==> src/rtl/mem_stage_pkg.sv <==
// Shared types and constants for the MEM pipeline stage.
package mem_stage_pkg;

   localparam int unsigned DATA_W          = 32;
   localparam int unsigned REG_W           = 5;
   localparam int unsigned CTRL_W          = 2;
   localparam int unsigned CNT_W           = 8;
   localparam int unsigned MC_READ         = 0;
   localparam int unsigned MC_WRITE        = 1;
   localparam int unsigned TIMEOUT_DEFAULT = 15;

   typedef enum logic {
      IDLE = 1'b0,
      BUSY = 1'b1
   } state_e;

   // Request payload held on the data-memory bus for the duration of an access.
   typedef struct packed {
      logic              we;
      logic [DATA_W-1:0] addr;
      logic [DATA_W-1:0] wdata;
   } mem_bus_t;

   function automatic logic is_word_aligned(input logic [DATA_W-1:0] addr);
      return addr[1:0] == 2'b00;
   endfunction

endpackage

==> src/rtl/mem_wait_timer.sv <==
// Counts BUSY cycles without an ack; flags when the abort limit is reached.
module mem_wait_timer
   import mem_stage_pkg::*;
#(
   parameter int unsigned TIMEOUT = TIMEOUT_DEFAULT
) (
   input  logic clk,
   input  logic reset,
   input  logic clear,
   input  logic enable,
   output logic expired
);

   logic [CNT_W-1:0] count;

   // Clear has priority so a finishing access always leaves the count at zero.
   always_ff @(posedge clk or negedge reset) begin
      if (!reset) begin
         count <= '0;
      end else if (clear) begin
         count <= '0;
      end else if (enable) begin
         count <= count + CNT_W'(1);
      end
   end

   assign expired = (count == CNT_W'(TIMEOUT));

endmodule

==> src/rtl/mem_access_stage.sv <==
// MEM stage: runs load/store over the req/ack bus, stalls upstream while busy,
// and holds the MEM/WB output register.
module mem_access_stage
   import mem_stage_pkg::*;
#(
   parameter int unsigned TIMEOUT = TIMEOUT_DEFAULT
) (
   input  logic              clk,
   input  logic              reset,
   input  logic [CTRL_W-1:0] M_control_in,
   input  logic [CTRL_W-1:0] WB_control_in,
   input  logic [DATA_W-1:0] ALU_out_in,
   input  logic [DATA_W-1:0] data_write_in,
   input  logic [REG_W-1:0]  rw_in,
   output logic              mem_req,
   output logic              mem_we,
   output logic [DATA_W-1:0] mem_addr,
   output logic [DATA_W-1:0] mem_wdata,
   input  logic [DATA_W-1:0] mem_rdata,
   input  logic              mem_ack,
   output logic              stall,
   output logic [CTRL_W-1:0] WB_control_out,
   output logic [DATA_W-1:0] read_data_out,
   output logic [DATA_W-1:0] ALU_out_out,
   output logic [REG_W-1:0]  rw_out,
   output logic              mem_err
);

   state_e            state_q, state_d;
   mem_bus_t          bus_q, bus_d;
   logic              req_q, req_d;
   logic              err_q, err_d;
   logic [CTRL_W-1:0] wb_q, wb_d;
   logic [DATA_W-1:0] rdata_q, rdata_d;
   logic [DATA_W-1:0] alu_q, alu_d;
   logic [REG_W-1:0]  rw_q, rw_d;

   logic mem_read, mem_write, access, illegal, legal;
   logic tmr_clear, tmr_en, expired;

   assign mem_read  = M_control_in[MC_READ];
   assign mem_write = M_control_in[MC_WRITE];
   assign access    = mem_read ^ mem_write;
   assign illegal   = (mem_read & mem_write) | (access & ~is_word_aligned(ALU_out_in));
   assign legal     = access & ~illegal;

   mem_wait_timer #(
      .TIMEOUT (TIMEOUT)
   ) u_timer (
      .clk     (clk),
      .reset   (reset),
      .clear   (tmr_clear),
      .enable  (tmr_en),
      .expired (expired)
   );

   always_ff @(posedge clk or negedge reset) begin
      if (!reset) begin
         state_q <= IDLE;
         bus_q   <= '0;
         req_q   <= 1'b0;
         err_q   <= 1'b0;
         wb_q    <= '0;
         rdata_q <= '0;
         alu_q   <= '0;
         rw_q    <= '0;
      end else begin
         state_q <= state_d;
         bus_q   <= bus_d;
         req_q   <= req_d;
         err_q   <= err_d;
         wb_q    <= wb_d;
         rdata_q <= rdata_d;
         alu_q   <= alu_d;
         rw_q    <= rw_d;
      end
   end

   // Next-state and next-register values; the timer is pre-counted on entry so
   // the count equals the number of BUSY cycles spent so far.
   always_comb begin
      state_d   = state_q;
      bus_d     = bus_q;
      req_d     = req_q;
      err_d     = err_q;
      wb_d      = WB_control_in;
      rdata_d   = '0;
      alu_d     = ALU_out_in;
      rw_d      = rw_in;
      stall     = 1'b0;
      tmr_clear = 1'b0;
      tmr_en    = 1'b0;

      case (state_q)
         IDLE: begin
            if (legal) begin
               state_d = BUSY;
               req_d   = 1'b1;
               bus_d   = '{we: mem_write, addr: ALU_out_in, wdata: data_write_in};
               wb_d    = '0;
               stall   = 1'b1;
               tmr_en  = 1'b1;
            end else begin
               tmr_clear = 1'b1;
               if (illegal) begin
                  err_d = 1'b1;
                  wb_d  = '0;
               end
            end
         end
         BUSY: begin
            if (mem_ack) begin
               state_d   = IDLE;
               req_d     = 1'b0;
               rdata_d   = bus_q.we ? '0 : mem_rdata;
               tmr_clear = 1'b1;
            end else if (expired) begin
               state_d   = IDLE;
               req_d     = 1'b0;
               err_d     = 1'b1;
               wb_d      = '0;
               tmr_clear = 1'b1;
            end else begin
               wb_d   = '0;
               stall  = 1'b1;
               tmr_en = 1'b1;
            end
         end
         default: begin
            state_d = IDLE;
         end
      endcase
   end

   assign mem_req        = req_q;
   assign mem_we         = bus_q.we;
   assign mem_addr       = bus_q.addr;
   assign mem_wdata      = bus_q.wdata;
   assign mem_err        = err_q;
   assign WB_control_out = wb_q;
   assign read_data_out  = rdata_q;
   assign ALU_out_out    = alu_q;
   assign rw_out         = rw_q;

endmodule

==> config.mk <==
export PLATFORM = asap7
export DESIGN_NAME = mem_access_stage
export DESIGN_NICKNAME = d
export VERILOG_FILES = /design/src/rtl/mem_stage_pkg.sv /design/src/rtl/mem_wait_timer.sv /design/src/rtl/mem_access_stage.sv
export SDC_FILE = /design/constraint.sdc
export NUM_CORES = 1
export LEC_CHECK = 0
export ABC_AREA = 1
export CAP_MARGIN = 20
export CELL_PAD_IN_SITES_DETAIL_PLACEMENT = 0
export CELL_PAD_IN_SITES_GLOBAL_PLACEMENT = 1
export CORE_UTILIZATION = 44
export CORNER = TC
export CTS_CLUSTER_SIZE = 30
export DETAILED_ROUTE_END_ITERATION = 8
export DONT_BUFFER_PORTS = 1
export GPL_ROUTABILITY_DRIVEN = 0
export HOLD_SLACK_MARGIN = 12.0
export PLACE_DENSITY = 0.8
export SETUP_SLACK_MARGIN = 15.0
export SYNTH_ARGS = -nofsm -noshare
export SYNTH_HDL_FRONTEND = slang
export SYNTH_HIERARCHICAL = 1
export SYNTH_MINIMUM_KEEP_SIZE = 0
export SYNTH_SLANG_ARGS = --single-unit
==> constraint.sdc <==
# times in ps, capacitances in fF
create_clock -name clk -period 350 [get_ports clk]
set_input_delay 70 -clock clk [delete_from_list [all_inputs] [get_ports clk]]
set_output_delay 70 -clock clk [all_outputs]
set_load 0.5 [all_outputs]
# After elaboration in Yosys (flattened, before gate mapping)
# Cells that the tools add are included.
[op_classes] addsub=1 multipliers=0 n_div=0 magnitude_cmp=0 eq_ne=7 shifts=0 mux=26 n_bitwise=8 reduce_logical=5
[op_table] operator="32-bit 2-to-1 mux" count=3
[op_table] operator="8-bit 2-to-1 mux" count=2
[op_table] operator="1-bit 2-to-1 mux" count=13
[op_table] operator="8-bit by 1-bit adder with 8-bit output (second input constant)" count=1
[op_table] operator="8-bit by 4-bit == test with 1-bit output (second input constant)" count=1
[op_table] operator="2-bit != test (second input constant)" count=4
[op_table] operator="1-bit one-hot mux with 2 select lines" count=4
[op_table] operator="2-bit 2-to-1 mux" count=3
[op_table] operator="2-bit one-hot mux with 2 select lines" count=1
[op_table] operator="2-bit AND reduction" count=2
[op_table] operator="4-bit AND reduction" count=1
[op_table] operator="1-bit bitwise AND" count=3
[op_table] operator="3-bit by 2-bit != test with 1-bit output (second input constant)" count=1
[op_table] operator="1-bit NOT" count=3
[op_table] operator="2-bit zero test" count=1
[op_table] operator="2-bit by 1-bit != test with 1-bit output (second input constant)" count=1
[op_table] operator="2-bit nonzero test" count=1
[op_table] operator="1-bit bitwise OR" count=1
[op_table] operator="1-bit XOR" count=1
[word_totals] register_bits=147 latch_bits=0 mem_bits_rw=0 mem_bits_ro=0 input_bits=108 elab_cells=58 n_memories=0

# Longest topological paths before layout
# Gate-level depths: netlist of the first run.
[depth] word_depth=10 mapped_depth=12 mapped_depth_nobuf=11

# Cells and area by module
# Netlist of the first run, hierarchy kept.
[by_module_without_submodules] module="mem_access_stage" n_inst=1 cells_each=550 area_each_um2=84.520
[by_module_without_submodules] module="mem_wait_timer" n_inst=1 cells_each=47 area_each_um2=7.173

# Worst setup path before layout of the first run
# No wires, ideal clock.
[synth_path] path_type="register -> register" from="register state_q" to="register u_timer.count[6]" arrival_ps=322.6 required_time_ps=330.2 path_slack_ps=7.6 stages_incl_launch_ff=13 path_buffers=1 synth_period_minus_slack_ps=342.4 cell_sequence="DFFASRHQNx1 -> INVx2 -> AOI21x1 -> NAND3x2 -> BUFx6f -> OAI21x1 -> INVx1 -> INVx5 -> NAND2x2 -> NAND3x2 -> OAI21x1 -> NAND2x1 -> NOR2x2"
[synth_between] elab_chain_len=3 elab_cells_between_ends=5
[synth_rtl] item="start, declared" line="mem_access_stage.sv:29" text="state_e state_q, state_d;"
[synth_rtl] item="start signal, assigned" line="mem_access_stage.sv:68" text="state_q <= state_d;"
[synth_rtl] item="1-bit NOT (no line)"
[synth_rtl] item="1-bit one-hot mux with 2 select lines (*)"
[synth_rtl] item="via stall" line="mem_access_stage.sv:21" text="output logic stall,"
[synth_rtl] item="2-bit nonzero test (no line) (*)"
[synth_rtl] item="end signal, assigned" line="mem_wait_timer.sv:23" text="count <= count + CNT_W'(1);"
[synth_rtl] item="end, declared" line="mem_wait_timer.sv:14" text="logic [CNT_W-1:0] count;"
# Mark *: on every way through the listed nets, which the timed path passes. The rest lies on a longest branch.
# A chain may end at the register's enable or synchronous reset.

# Final worst setup path of the first run
[layout_path] from="register u_timer.count[0]" to="output port stall"
[layout_between] elab_chain_len=4
[layout_rtl] item="8-bit by 4-bit == test with 1-bit output" line="mem_wait_timer.sv:27" text="assign expired = (count == CNT_W'(TIMEOUT));"
[layout_rtl] item="via expired" line="mem_access_stage.sv:39" text="logic tmr_clear, tmr_en, expired;"
[layout_rtl] item="1-bit 2-to-1 mux" line="mem_access_stage.sv:117" text="end else if (expired) begin"
[layout_rtl] item="1-bit 2-to-1 mux" line="mem_access_stage.sv:112" text="if (mem_ack) begin"
[layout_rtl] item="1-bit one-hot mux with 2 select lines" line="mem_access_stage.sv:94" text="case (state_q)"
[layout_rtl] item="end, declared" line="mem_access_stage.sv:21"
# The timed path passes the listed nets, and every way through them passes these cells.

==> impl_metrics.tcl, run 1 <==
set metrics [dict create \
    core_area_sq_um 205.5 \
    fin_util_pct 60.87 \
    worstSetupPathType "reg -> out" \
    period_share_pct 92.57 \
    ys_types 24 \
    synth_top_flop_cell "DFFASRHQNx1" \
    ios 247 \
    rr_startpoint "u_timer/count[0]" \
    hold_path.class "in -> async" \
    netlist_instances 597 \
    grt_max_degree 148 \
    ir_drop_v 0.003592 \
    grt_first_pass_wirelength_microns 3059 \
    grt_overflow_total 0 \
    cts.sinks 147 \
    clkLatencyLatePin_ps 85 \
    syn_avg_cell_area_sq_um 0.1536 \
    die-area_sq_um 270.1 \
    critPathLaunch "u_timer/count[0]" \
    antenna_left 0 \
    violations "slew limit" \
    hold_violations 0 \
    finalClockSkew_ps 7.883 \
    drcViolationCount 0 \
    routed_wl_microns 2068 \
    dr_total_vias 6616 \
    hpwlAfterDp_microns 1347 \
    slew_violations 61 \
    synth_top_area_share_pct 60.77 \
    synth.most_common_cell "INVx1" \
    synth_area_leader_cell "DFFASRHQNx1" \
    path_max_fanout 5 \
    critPathArrivalTime_ps 254 \
    yosysSeqAreaShare_pct 60.77 \
    io_buffers 0 \
    tightest_slew_ps 389.2 \
    root_buffer "BUFx4" \
    fin_ws_ps 25.99 \
    cts_max_path_buffers 2 \
    track_usage_pct 8.931 \
    drt_iter0_drc 162 \
    routedWlPerCell_microns 1.833 \
    grt_setup_unrepaired "false" \
    grt_pass1_vias 6204 \
    rows 53 \
    max_slew_margin_pct -21.64 \
    status "finished with violations" \
    end_kind "primary output" \
    fin_nets 1117 \
    yosysWarnings 33 \
    cts_made_buffers 17 \
    ctsHtreeMaxLevel 4 \
    setup_viol 0 \
    worstPathRequired_ps 280 \
    power_density_nw_per_um2 9459 \
    synthArstFlopShare_pct 100.0 \
    vias_per_cell 5.865 \
    cp-start-kind "register" \
    post-place-ws_ps 15.24 \
    ys_seq_elements 147 \
    start_util_pct 44.61 \
    dr.pass1.iters 4 \
    layout-drive-gt1-share_pct 31.70 \
    ff2ff_setup_slack_ps 36 \
    synth_area_sq_um 91.69 \
    leakage_nw 83.56 \
    netlist_top_cells_area "DFFASRHQNx1 61%, NOR2x1 13%, AOI21x1 8.3%" \
    multiInputGateArea_sq_um 27.02 \
    cts_tree "built" \
    die_w_microns 16.44 \
    seq_area_sq_um 55.72 \
    synthTopCellsByCount "149 x INVx1, 147 x DFFASRHQNx1, 132 x NOR2x1" \
    maxCapViolations 0 \
    period_minus_slack_ps 324.0 \
    num_antenna_cells 0 \
    die_h_microns 16.44 \
    fin_setup_tns_ps 0 \
    max_freq_mhz 3086 \
    cts.clk_slew.worst_paths_ps 18 \
    area_growth_pct 36.46 \
    nFillCells 980 \
]
[critical path, cell delays in order (launching register included)]
cell         delay (ps)
DFFASRHQNx1          78
NOR2x2               18
AND3x1               30
OR2x2                23
OAI21x1              19
[logic make-up (layout without fill, tap and decap cells)]
logic type             count (synthesis)  in the layout  synth area share (%)
and+or+nand+nor                      193            193                 19.65
buffers and inverters                177            457                 9.668
DFF                                  147            147                 60.77
AOI/OAI and AO/OA                     78             78                 9.811
other                                  2            147               0.09540
[final timing paths]
kind,to,cells after the start
max,stall,4
min,u_timer/count[5],2
max reg2reg,u_timer/count[6],11
min reg2reg,mem_err,1
max in group asynchronous,mem_wdata[16],2
min in group clk,read_data_out[24],3
[layout make-up]
type	count	share of cell area [%]
repair buffers	273	16.36
inverters	152	5.407
well taps	106	2.470
tie cells	147	5.139
multi-input cells	271	21.59
clock buffers	19	3.018
flip-flops and latches	147	44.53
clock inverters	13	1.480
[what timing repair did]
action / CTS / global route
setup buffers: 3 / 7
hold buffers: 174 / 79
endpoints found under the hold margin: 282 / 76
endpoints found under the setup margin: 3 / 3
pin swaps: 0 / 7
cloned: 0 / 0
[power breakdown]
part	switching [W]	internal [W]	leakage, nW
combinational	0.000146	0.0000842	50.3
clock	0.000227	0.000248	7.46
sequential	0.0000185	0.000459	25.8
[layer usage]
layer	GRT usage, %	vias up	routed length (microns)
M2	17.94	3545	657
M7	0	-	0
M6	0	0	0
M5	3.447	0	116
M3	17.77	519	997
M4	5.050	131	297
M1	-	2421	-
[cells in the final DEF (no fill, tap or decap), types with 2 or more instances in the layout]
cell type       n
AOI21x1        65
NAND3x2         3
INVx1         148
AO21x1          2
NOR2x1        132
AND2x2          2
NOR2x2          5
INVx6           6
INVx2           2
BUFx2         252
OA21x2          3
DFFASRHQNx1   147
CKINVDCx6p67    2
AND4x1          2
TIEHIx1       147
OAI21x1         8
NAND2x1         8
BUFx10         18
INVx3           4
AND3x1         37
BUFx6f          3
NOR3x1          2
BUFx3          17
[through the flow]
step | hold slack [ps] | power, W | cells | cell area (sq um)
floorplan | 48.84 | 0.0006379 | 742 | 98.05
global placement | 53.28 | 0.0006560 | 833 | 100.1
detailed placement | 53.88 | 0.0006593 | 833 | 100.1
CTS | -16.36 | 0.001171 | 1042 | 118.8
global route | 12.02 | 0.001220 | 1128 | 125.1
finish | 9.621 | 0.001184 | 1128 | 125.1
[registers in the layout, summed over array words and instances, names as in the netlist]
signal,flops
mem_we,1
read_data_out,32
state_q,1
rw_out,5
u_timer/count,8
mem_err,1
ALU_out_out,32
mem_req,1
WB_control_out,2
mem_addr,32
mem_wdata,32
(Power assumes the default switching activity.)
==> run 2, diff against run 1 <==
--- a/config.mk
+++ b/config.mk
@@ -16,7 +16,7 @@
 export DONT_BUFFER_PORTS = 1
 export GPL_ROUTABILITY_DRIVEN = 0
 export HOLD_SLACK_MARGIN = 12.0
-export PLACE_DENSITY = 0.8
+export PLACE_DENSITY = 0.76
 export SETUP_SLACK_MARGIN = 15.0
 export SYNTH_ARGS = -nofsm -noshare
 export SYNTH_HDL_FRONTEND = slang
==> impl_metrics.tcl, run 2 (synthesis gave the netlist of run 1 again) <==
set metrics [dict create \
    cts.sinks 147 \
    period_minus_slack_ps 327.0 \
    dr_total_vias 6608 \
    slew_violations 0 \
    area_growth_pct 36.06 \
    die-area_sq_um 270.1 \
    clkLatencyLatePin_ps 84 \
    vias_per_cell 5.879 \
    path_max_fanout 5 \
    maxCapViolations 0 \
    cp_top_family "flip-flops" \
    hold_violations 0 \
    period_share_pct 93.44 \
    tightest_slew_ps 245.4 \
    p_sw_w 0.0003883 \
    dr.pass1.iters 3 \
    max_slew_margin_pct 23.32 \
    drcViolationCount 0 \
    p_sw_share_pct 33.26 \
    mostFrequentLayoutCell "BUFx2" \
    whs_path_depth 3 \
    worstPathRequired_ps 280 \
    grt_setup_unrepaired "true" \
    hpwlAfterDp_microns 1354 \
    max_freq_mhz 3058 \
    finalClockSkew_ps 5.787 \
    ios 247 \
    cts_max_path_buffers 2 \
    end_kind "primary output" \
    num_antenna_cells 0 \
    layout-drive-gt1-share_pct 31.43 \
    final_area_sq_um 124.8 \
    io_buffers 0 \
    power_density_nw_per_um2 9358 \
    cts_made_buffers 17 \
    cts_tree "built" \
    p_int_w 0.0007791 \
    grt_max_degree 148 \
    fin_setup_tns_ps 0 \
    status "finished clean" \
    track_usage_pct 8.839 \
    leakage_nw 83.11 \
    combPwrFrac_pct 19.7 \
    critPathMaxStageDelay_ps 76 \
    power_frac_seq_pct 40.8 \
    routedWlPerCell_microns 1.806 \
    worstSetupPathType "reg -> out" \
    setup_viol 0 \
    start_util_pct 44.61 \
    die_w_microns 16.44 \
    critPathArrivalTime_ps 257 \
    routed_wl_microns 2030 \
    path_depth 4 \
    antenna_left 0 \
    placed_cell_area_sq_um 100.4 \
    fin_util_pct 60.70 \
    clkPwrFrac_pct 39.4 \
    rows 53 \
    ctsHtreeMaxLevel 4 \
    die_h_microns 16.44 \
    fin_nets 1113 \
    path_cells "NOR2x2 > AND3x1 > OR2x2 > OAI21x1" \
    slowest_stage "DFFASRHQNx1" \
    layout_common_cells "250 x BUFx2, 148 x INVx1, 147 x DFFASRHQNx1, 147 x TIEHIx1, 132 x NOR2x1" \
    cp.buffers_inverters 0 \
    drt_iter0_drc 145 \
    fin_total_pwr_w 0.001167 \
    reg2reg_depth 11 \
    cts.clk_slew.worst_paths_ps 18 \
    grt_pass1_vias 6137 \
    ir_drop_v 0.003888 \
    grt_overflow_total 0 \
    hold_path.class "in -> reg" \
    grt_first_pass_wirelength_microns 3013 \
    cp-start-kind "register" \
    core_area_sq_um 205.5 \
    root_buffer "BUFx4" \
]
==> run 2: changes by cell type in the layout (fill, tap and decap cells not counted), moves of 2 or more <==
| cell | previous run | this run |
|---|---|---|
| BUFx2 | 252 | 250 |
| INVx5 | 1 | 3 |
| INVx4 | 1 | 3 |
| BUFx6f | 3 | 5 |
| BUFx3 | 17 | 13 |
| INVx6 | 6 | 4 |
==> run 2: area by class of cell <==
| class | count | area (sq um) |
|---|---|---|
| Clock inverter | 14 | 1.895 |
| Tie cell | 147 | 6.430 |
| Tap cell | 106 | 3.091 |
| Timing Repair Buffer | 269 | 20.27 |
| Sequential cell | 147 | 55.72 |
| Inverter | 152 | 6.765 |
| Clock buffer | 18 | 3.572 |
| Fill cell | 990 | 80.79 |
| Multi-Input combinational cell | 271 | 27.02 |
==> run 2: per-stage QoR <==
| stage | setup slack [ps] | std cells | hold WS [ps] |
|---|---|---|---|
| global route | 11.53 | 1124 | 12.33 |
| global placement | 22.11 | 835 | 51.33 |
| CTS | 17.20 | 1046 | -17.00 |
| floorplan | 18.83 | 742 | 48.84 |
| finish | 22.97 | 1124 | 17.51 |
| detailed placement | 16.92 | 835 | 50.83 |
==> run 2: final timing paths <==
path / startpoint / slack, ps / to
max in group asynchronous: reset / 244 / mem_addr[6]
min in group asynchronous: reset / 21 / rw_out[1]
worst max-delay path: u_timer/count[0] / 23 / stall
worst max register to register: u_timer/count[0] / 25 / u_timer/count[6]
worst min register to register: mem_err / 57 / mem_err
worst min-delay path: mem_rdata[30] / 18 / read_data_out[30]
==> run 2: worst min-delay path, cell delays in order <==
cell and delay (ps):
BUFx2 15, AND3x1 15, BUFx2 17
==> run 2: timing repair <==
item / in CTS / in global routing
setup buffers: 3 / 3
gates cloned: 0 / 0
pin swaps: 0 / 3
endpoints found under the setup margin: 2 / 4
hold buffers: 176 / 75
endpoints found under the hold margin: 282 / 66
==> run 2: power groups by stage <==
| stage | combinational, W | clock [W] | sequential [W] |
|---|---|---|---|
| finish | 0.000231 | 0.000460 | 0.000477 |
| global route | 0.000246 | 0.000481 | 0.000479 |
| CTS | 0.000217 | 0.000467 | 0.000477 |
| detailed placement | 0.000175 | 0 | 0.000486 |
| global placement | 0.000172 | 0 | 0.000486 |
| floorplan | 0.000154 | 0 | 0.000483 |
==> run 2: routing by layer <==
metal,up-vias,routed length (microns),track usage (%)
M7,-,0,0
M4,141,303,4.858
M1,2413,-,-
M2,3510,626,17.79
M5,0,123,3.708
M6,0,0,0
M3,544,976,17.44
==> run 3, diff against run 2 <==
--- a/config.mk
+++ b/config.mk
@@ -20,6 +20,4 @@
 export SETUP_SLACK_MARGIN = 15.0
 export SYNTH_ARGS = -nofsm -noshare
 export SYNTH_HDL_FRONTEND = slang
-export SYNTH_HIERARCHICAL = 1
-export SYNTH_MINIMUM_KEEP_SIZE = 0
 export SYNTH_SLANG_ARGS = --single-unit
==> impl_metrics.tcl, run 3 <==
set metrics [dict create \
    ys_types 19 \
    setup_viol 0 \
    dr.pass1.iters 4 \
    worstSetupPathType "reg -> out" \
    finalClockSkew_ps 5.602 \
    root_buffer "BUFx4" \
    cts_made_buffers 17 \
    dp_cells 751 \
    synth_top_flop_cell "DFFASRHQNx1" \
    path_cells "NOR2x1 > AND2x2 > AOI21x1 > AOI21x1 > INVx1" \
    cts_max_path_buffers 2 \
    die_w_microns 15.70 \
    synthArstFlopShare_pct 100.0 \
    period_minus_slack_ps 321.6 \
    ios 247 \
    num_antenna_cells 0 \
    max_slew_margin_pct 16.16 \
    die-area_sq_um 246.6 \
    layout_common_cells "251 x BUFx2, 147 x DFFASRHQNx1, 147 x TIEHIx1, 147 x INVx1, 83 x NOR2x1" \
    maxCapViolations 0 \
    seq_area_sq_um 55.72 \
    nFillCells 906 \
    synth_top_area_share_pct 67.43 \
    antenna_left 0 \
    grt_pass1_vias 5442 \
    hold_violations 0 \
    post-place-ws_ps 44.92 \
    cp-start-kind "register" \
    critPathLaunch "u_timer.count[3]" \
    rr_startpoint "state_q" \
    status "finished clean" \
    hold_path.class "in -> async" \
    cts.sinks 147 \
    period_share_pct 91.88 \
    routedWlPerCell_microns 1.778 \
    routed_wl_microns 1849 \
    crit_path_frequent_cell "AOI21x1" \
    core_area_sq_um 184.4 \
    tightest_slew_ps 268.3 \
    fin_nets 1035 \
    clkLatencyLatePin_ps 83 \
    cts.clk_slew.worst_paths_ps 16 \
    dr_total_vias 5909 \
    synth.most_common_cell "INVx1" \
    end_kind "primary output" \
    power_density_nw_per_um2 10350 \
    placed_cell_area_sq_um 90.99 \
    mostFrequentLayoutCell "BUFx2" \
    grt_overflow_total 0 \
    area_growth_pct 39.06 \
    synthTopCellsByCount "148 x INVx1, 147 x DFFASRHQNx1, 84 x NOR2x1" \
    fin_ws_ps 28.41 \
    hpwlAfterDp_microns 1217 \
    stdcell_count 1040 \
    drt_iter0_drc 147 \
    slew_violations 0 \
    netlist_instances 522 \
    slowest_stage "DFFASRHQNx1" \
    track_usage_pct 8.648 \
    multiInputGateArea_sq_um 18.90 \
    grt_setup_unrepaired "false" \
    grt_first_pass_wirelength_microns 2701 \
    cts_tree "built" \
    syn_avg_cell_area_sq_um 0.1583 \
    vias_per_cell 5.682 \
    synth_area_leader_cell "DFFASRHQNx1" \
    netlist_top_cells_area "DFFASRHQNx1 67%, NOR2x1 8.9%, INVx1 7.8%" \
    layout-drive-gt1-share_pct 32.34 \
    final_area_sq_um 114.9 \
    rows 50 \
    max_freq_mhz 3110 \
    ctsHtreeMaxLevel 4 \
    critPathArrivalTime_ps 252 \
    fin_setup_tns_ps 0 \
    drcViolationCount 0 \
    io_buffers 0 \
    die_h_microns 15.70 \
    start_util_pct 44.81 \
    yosysWarnings 1 \
    leakage_nw 72.64 \
    yosysSeqAreaShare_pct 67.43 \
    ys_seq_elements 147 \
    path_max_fanout 4 \
    ir_drop_v 0.004259 \
    critPathMaxStageDelay_ps 66 \
    grt_max_degree 148 \
    worstPathRequired_ps 280 \
    synth_area_sq_um 82.64 \
    fin_total_pwr_w 0.001189 \
]
[run 3: repair_timing]
item / in CTS / in global routing
hold buffers: 158 / 91
pin swaps: 1 / 1
gates cloned: 0 / 0
setup buffers: 4 / 4
hold endpoints to repair: 284 / 80
endpoints found under the setup margin: 1 / 1
[run 3: final timing paths]
kind	end	slack, ps	cells past startpoint
worst max register to register	mem_wdata[22]	57	7
max in group asynchronous	ALU_out_out[4]	241	2
min in group clk	read_data_out[8]	19	3
worst max-delay path	stall	28	5
worst min-delay path	mem_addr[1]	14	2
worst min register to register	mem_err	56	1
[run 3: cell families (layout without fill, tap and decap cells)]
logic type             after synthesis  after routing  share of synthesized area, %
AO/OA/AOI/OAI                       75             75                         8.310
AND/OR/NAND/NOR                    126            126                         13.51
other                                1            147                       0.05293
XOR/XNOR                             5              5                        0.9704
buffers and inverters              168            440                         9.721
flip-flops                         147            147                         67.43
[run 3: cell type report]
type | instances | share of cell area (%)
sequential | 147 | 48.49
timing repair buffer | 260 | 17.03
multi-input combinational | 206 | 16.44
inverter | 148 | 5.646
tie | 147 | 5.595
clock buffer | 22 | 3.476
tap | 100 | 2.537
clock inverter | 10 | 0.7866
[run 3: critical path, delay by kind of cell (launching register included)]
kind / cells / cell delay (ps)
flip-flops: 1 / 66
AO/OA/AOI/OAI: 2 / 33
buffers and inverters: 1 / 14
AND/OR/NAND/NOR: 2 / 55
[run 3: per-stage QoR]
| stage | util [%] | hold WS, ps |
|---|---|---|
| 2_1_floorplan | - | 48.84 |
| 3_3_place_gp | 49.34 | 51.43 |
| 4_1_cts | 58.49 | -15.44 |
| 5_1_grt | 62.31 | 14.13 |
| 3_5_place_dp | 49.34 | 51.45 |
| 6_report | 62.31 | 14.50 |
[run 3: where the power goes]
| part | switching, W | internal (W) | leakage (nW) |
|---|---|---|---|
| Sequential | 0.0000473 | 0.000459 | 24.3 |
| Clock | 0.000197 | 0.000245 | 6.92 |
| Combinational | 0.000115 | 0.000125 | 41.4 |
| Total | 0.000359 | 0.000829 | 72.6 |
[run 3: routing by layer]
layer | global-route usage, % | routed length (microns)
M5 | 4.233 | 129
M3 | 17.25 | 905
M7 | 0 | 0
M4 | 3.992 | 216
M2 | 17.24 | 597
M6 | 0 | 0
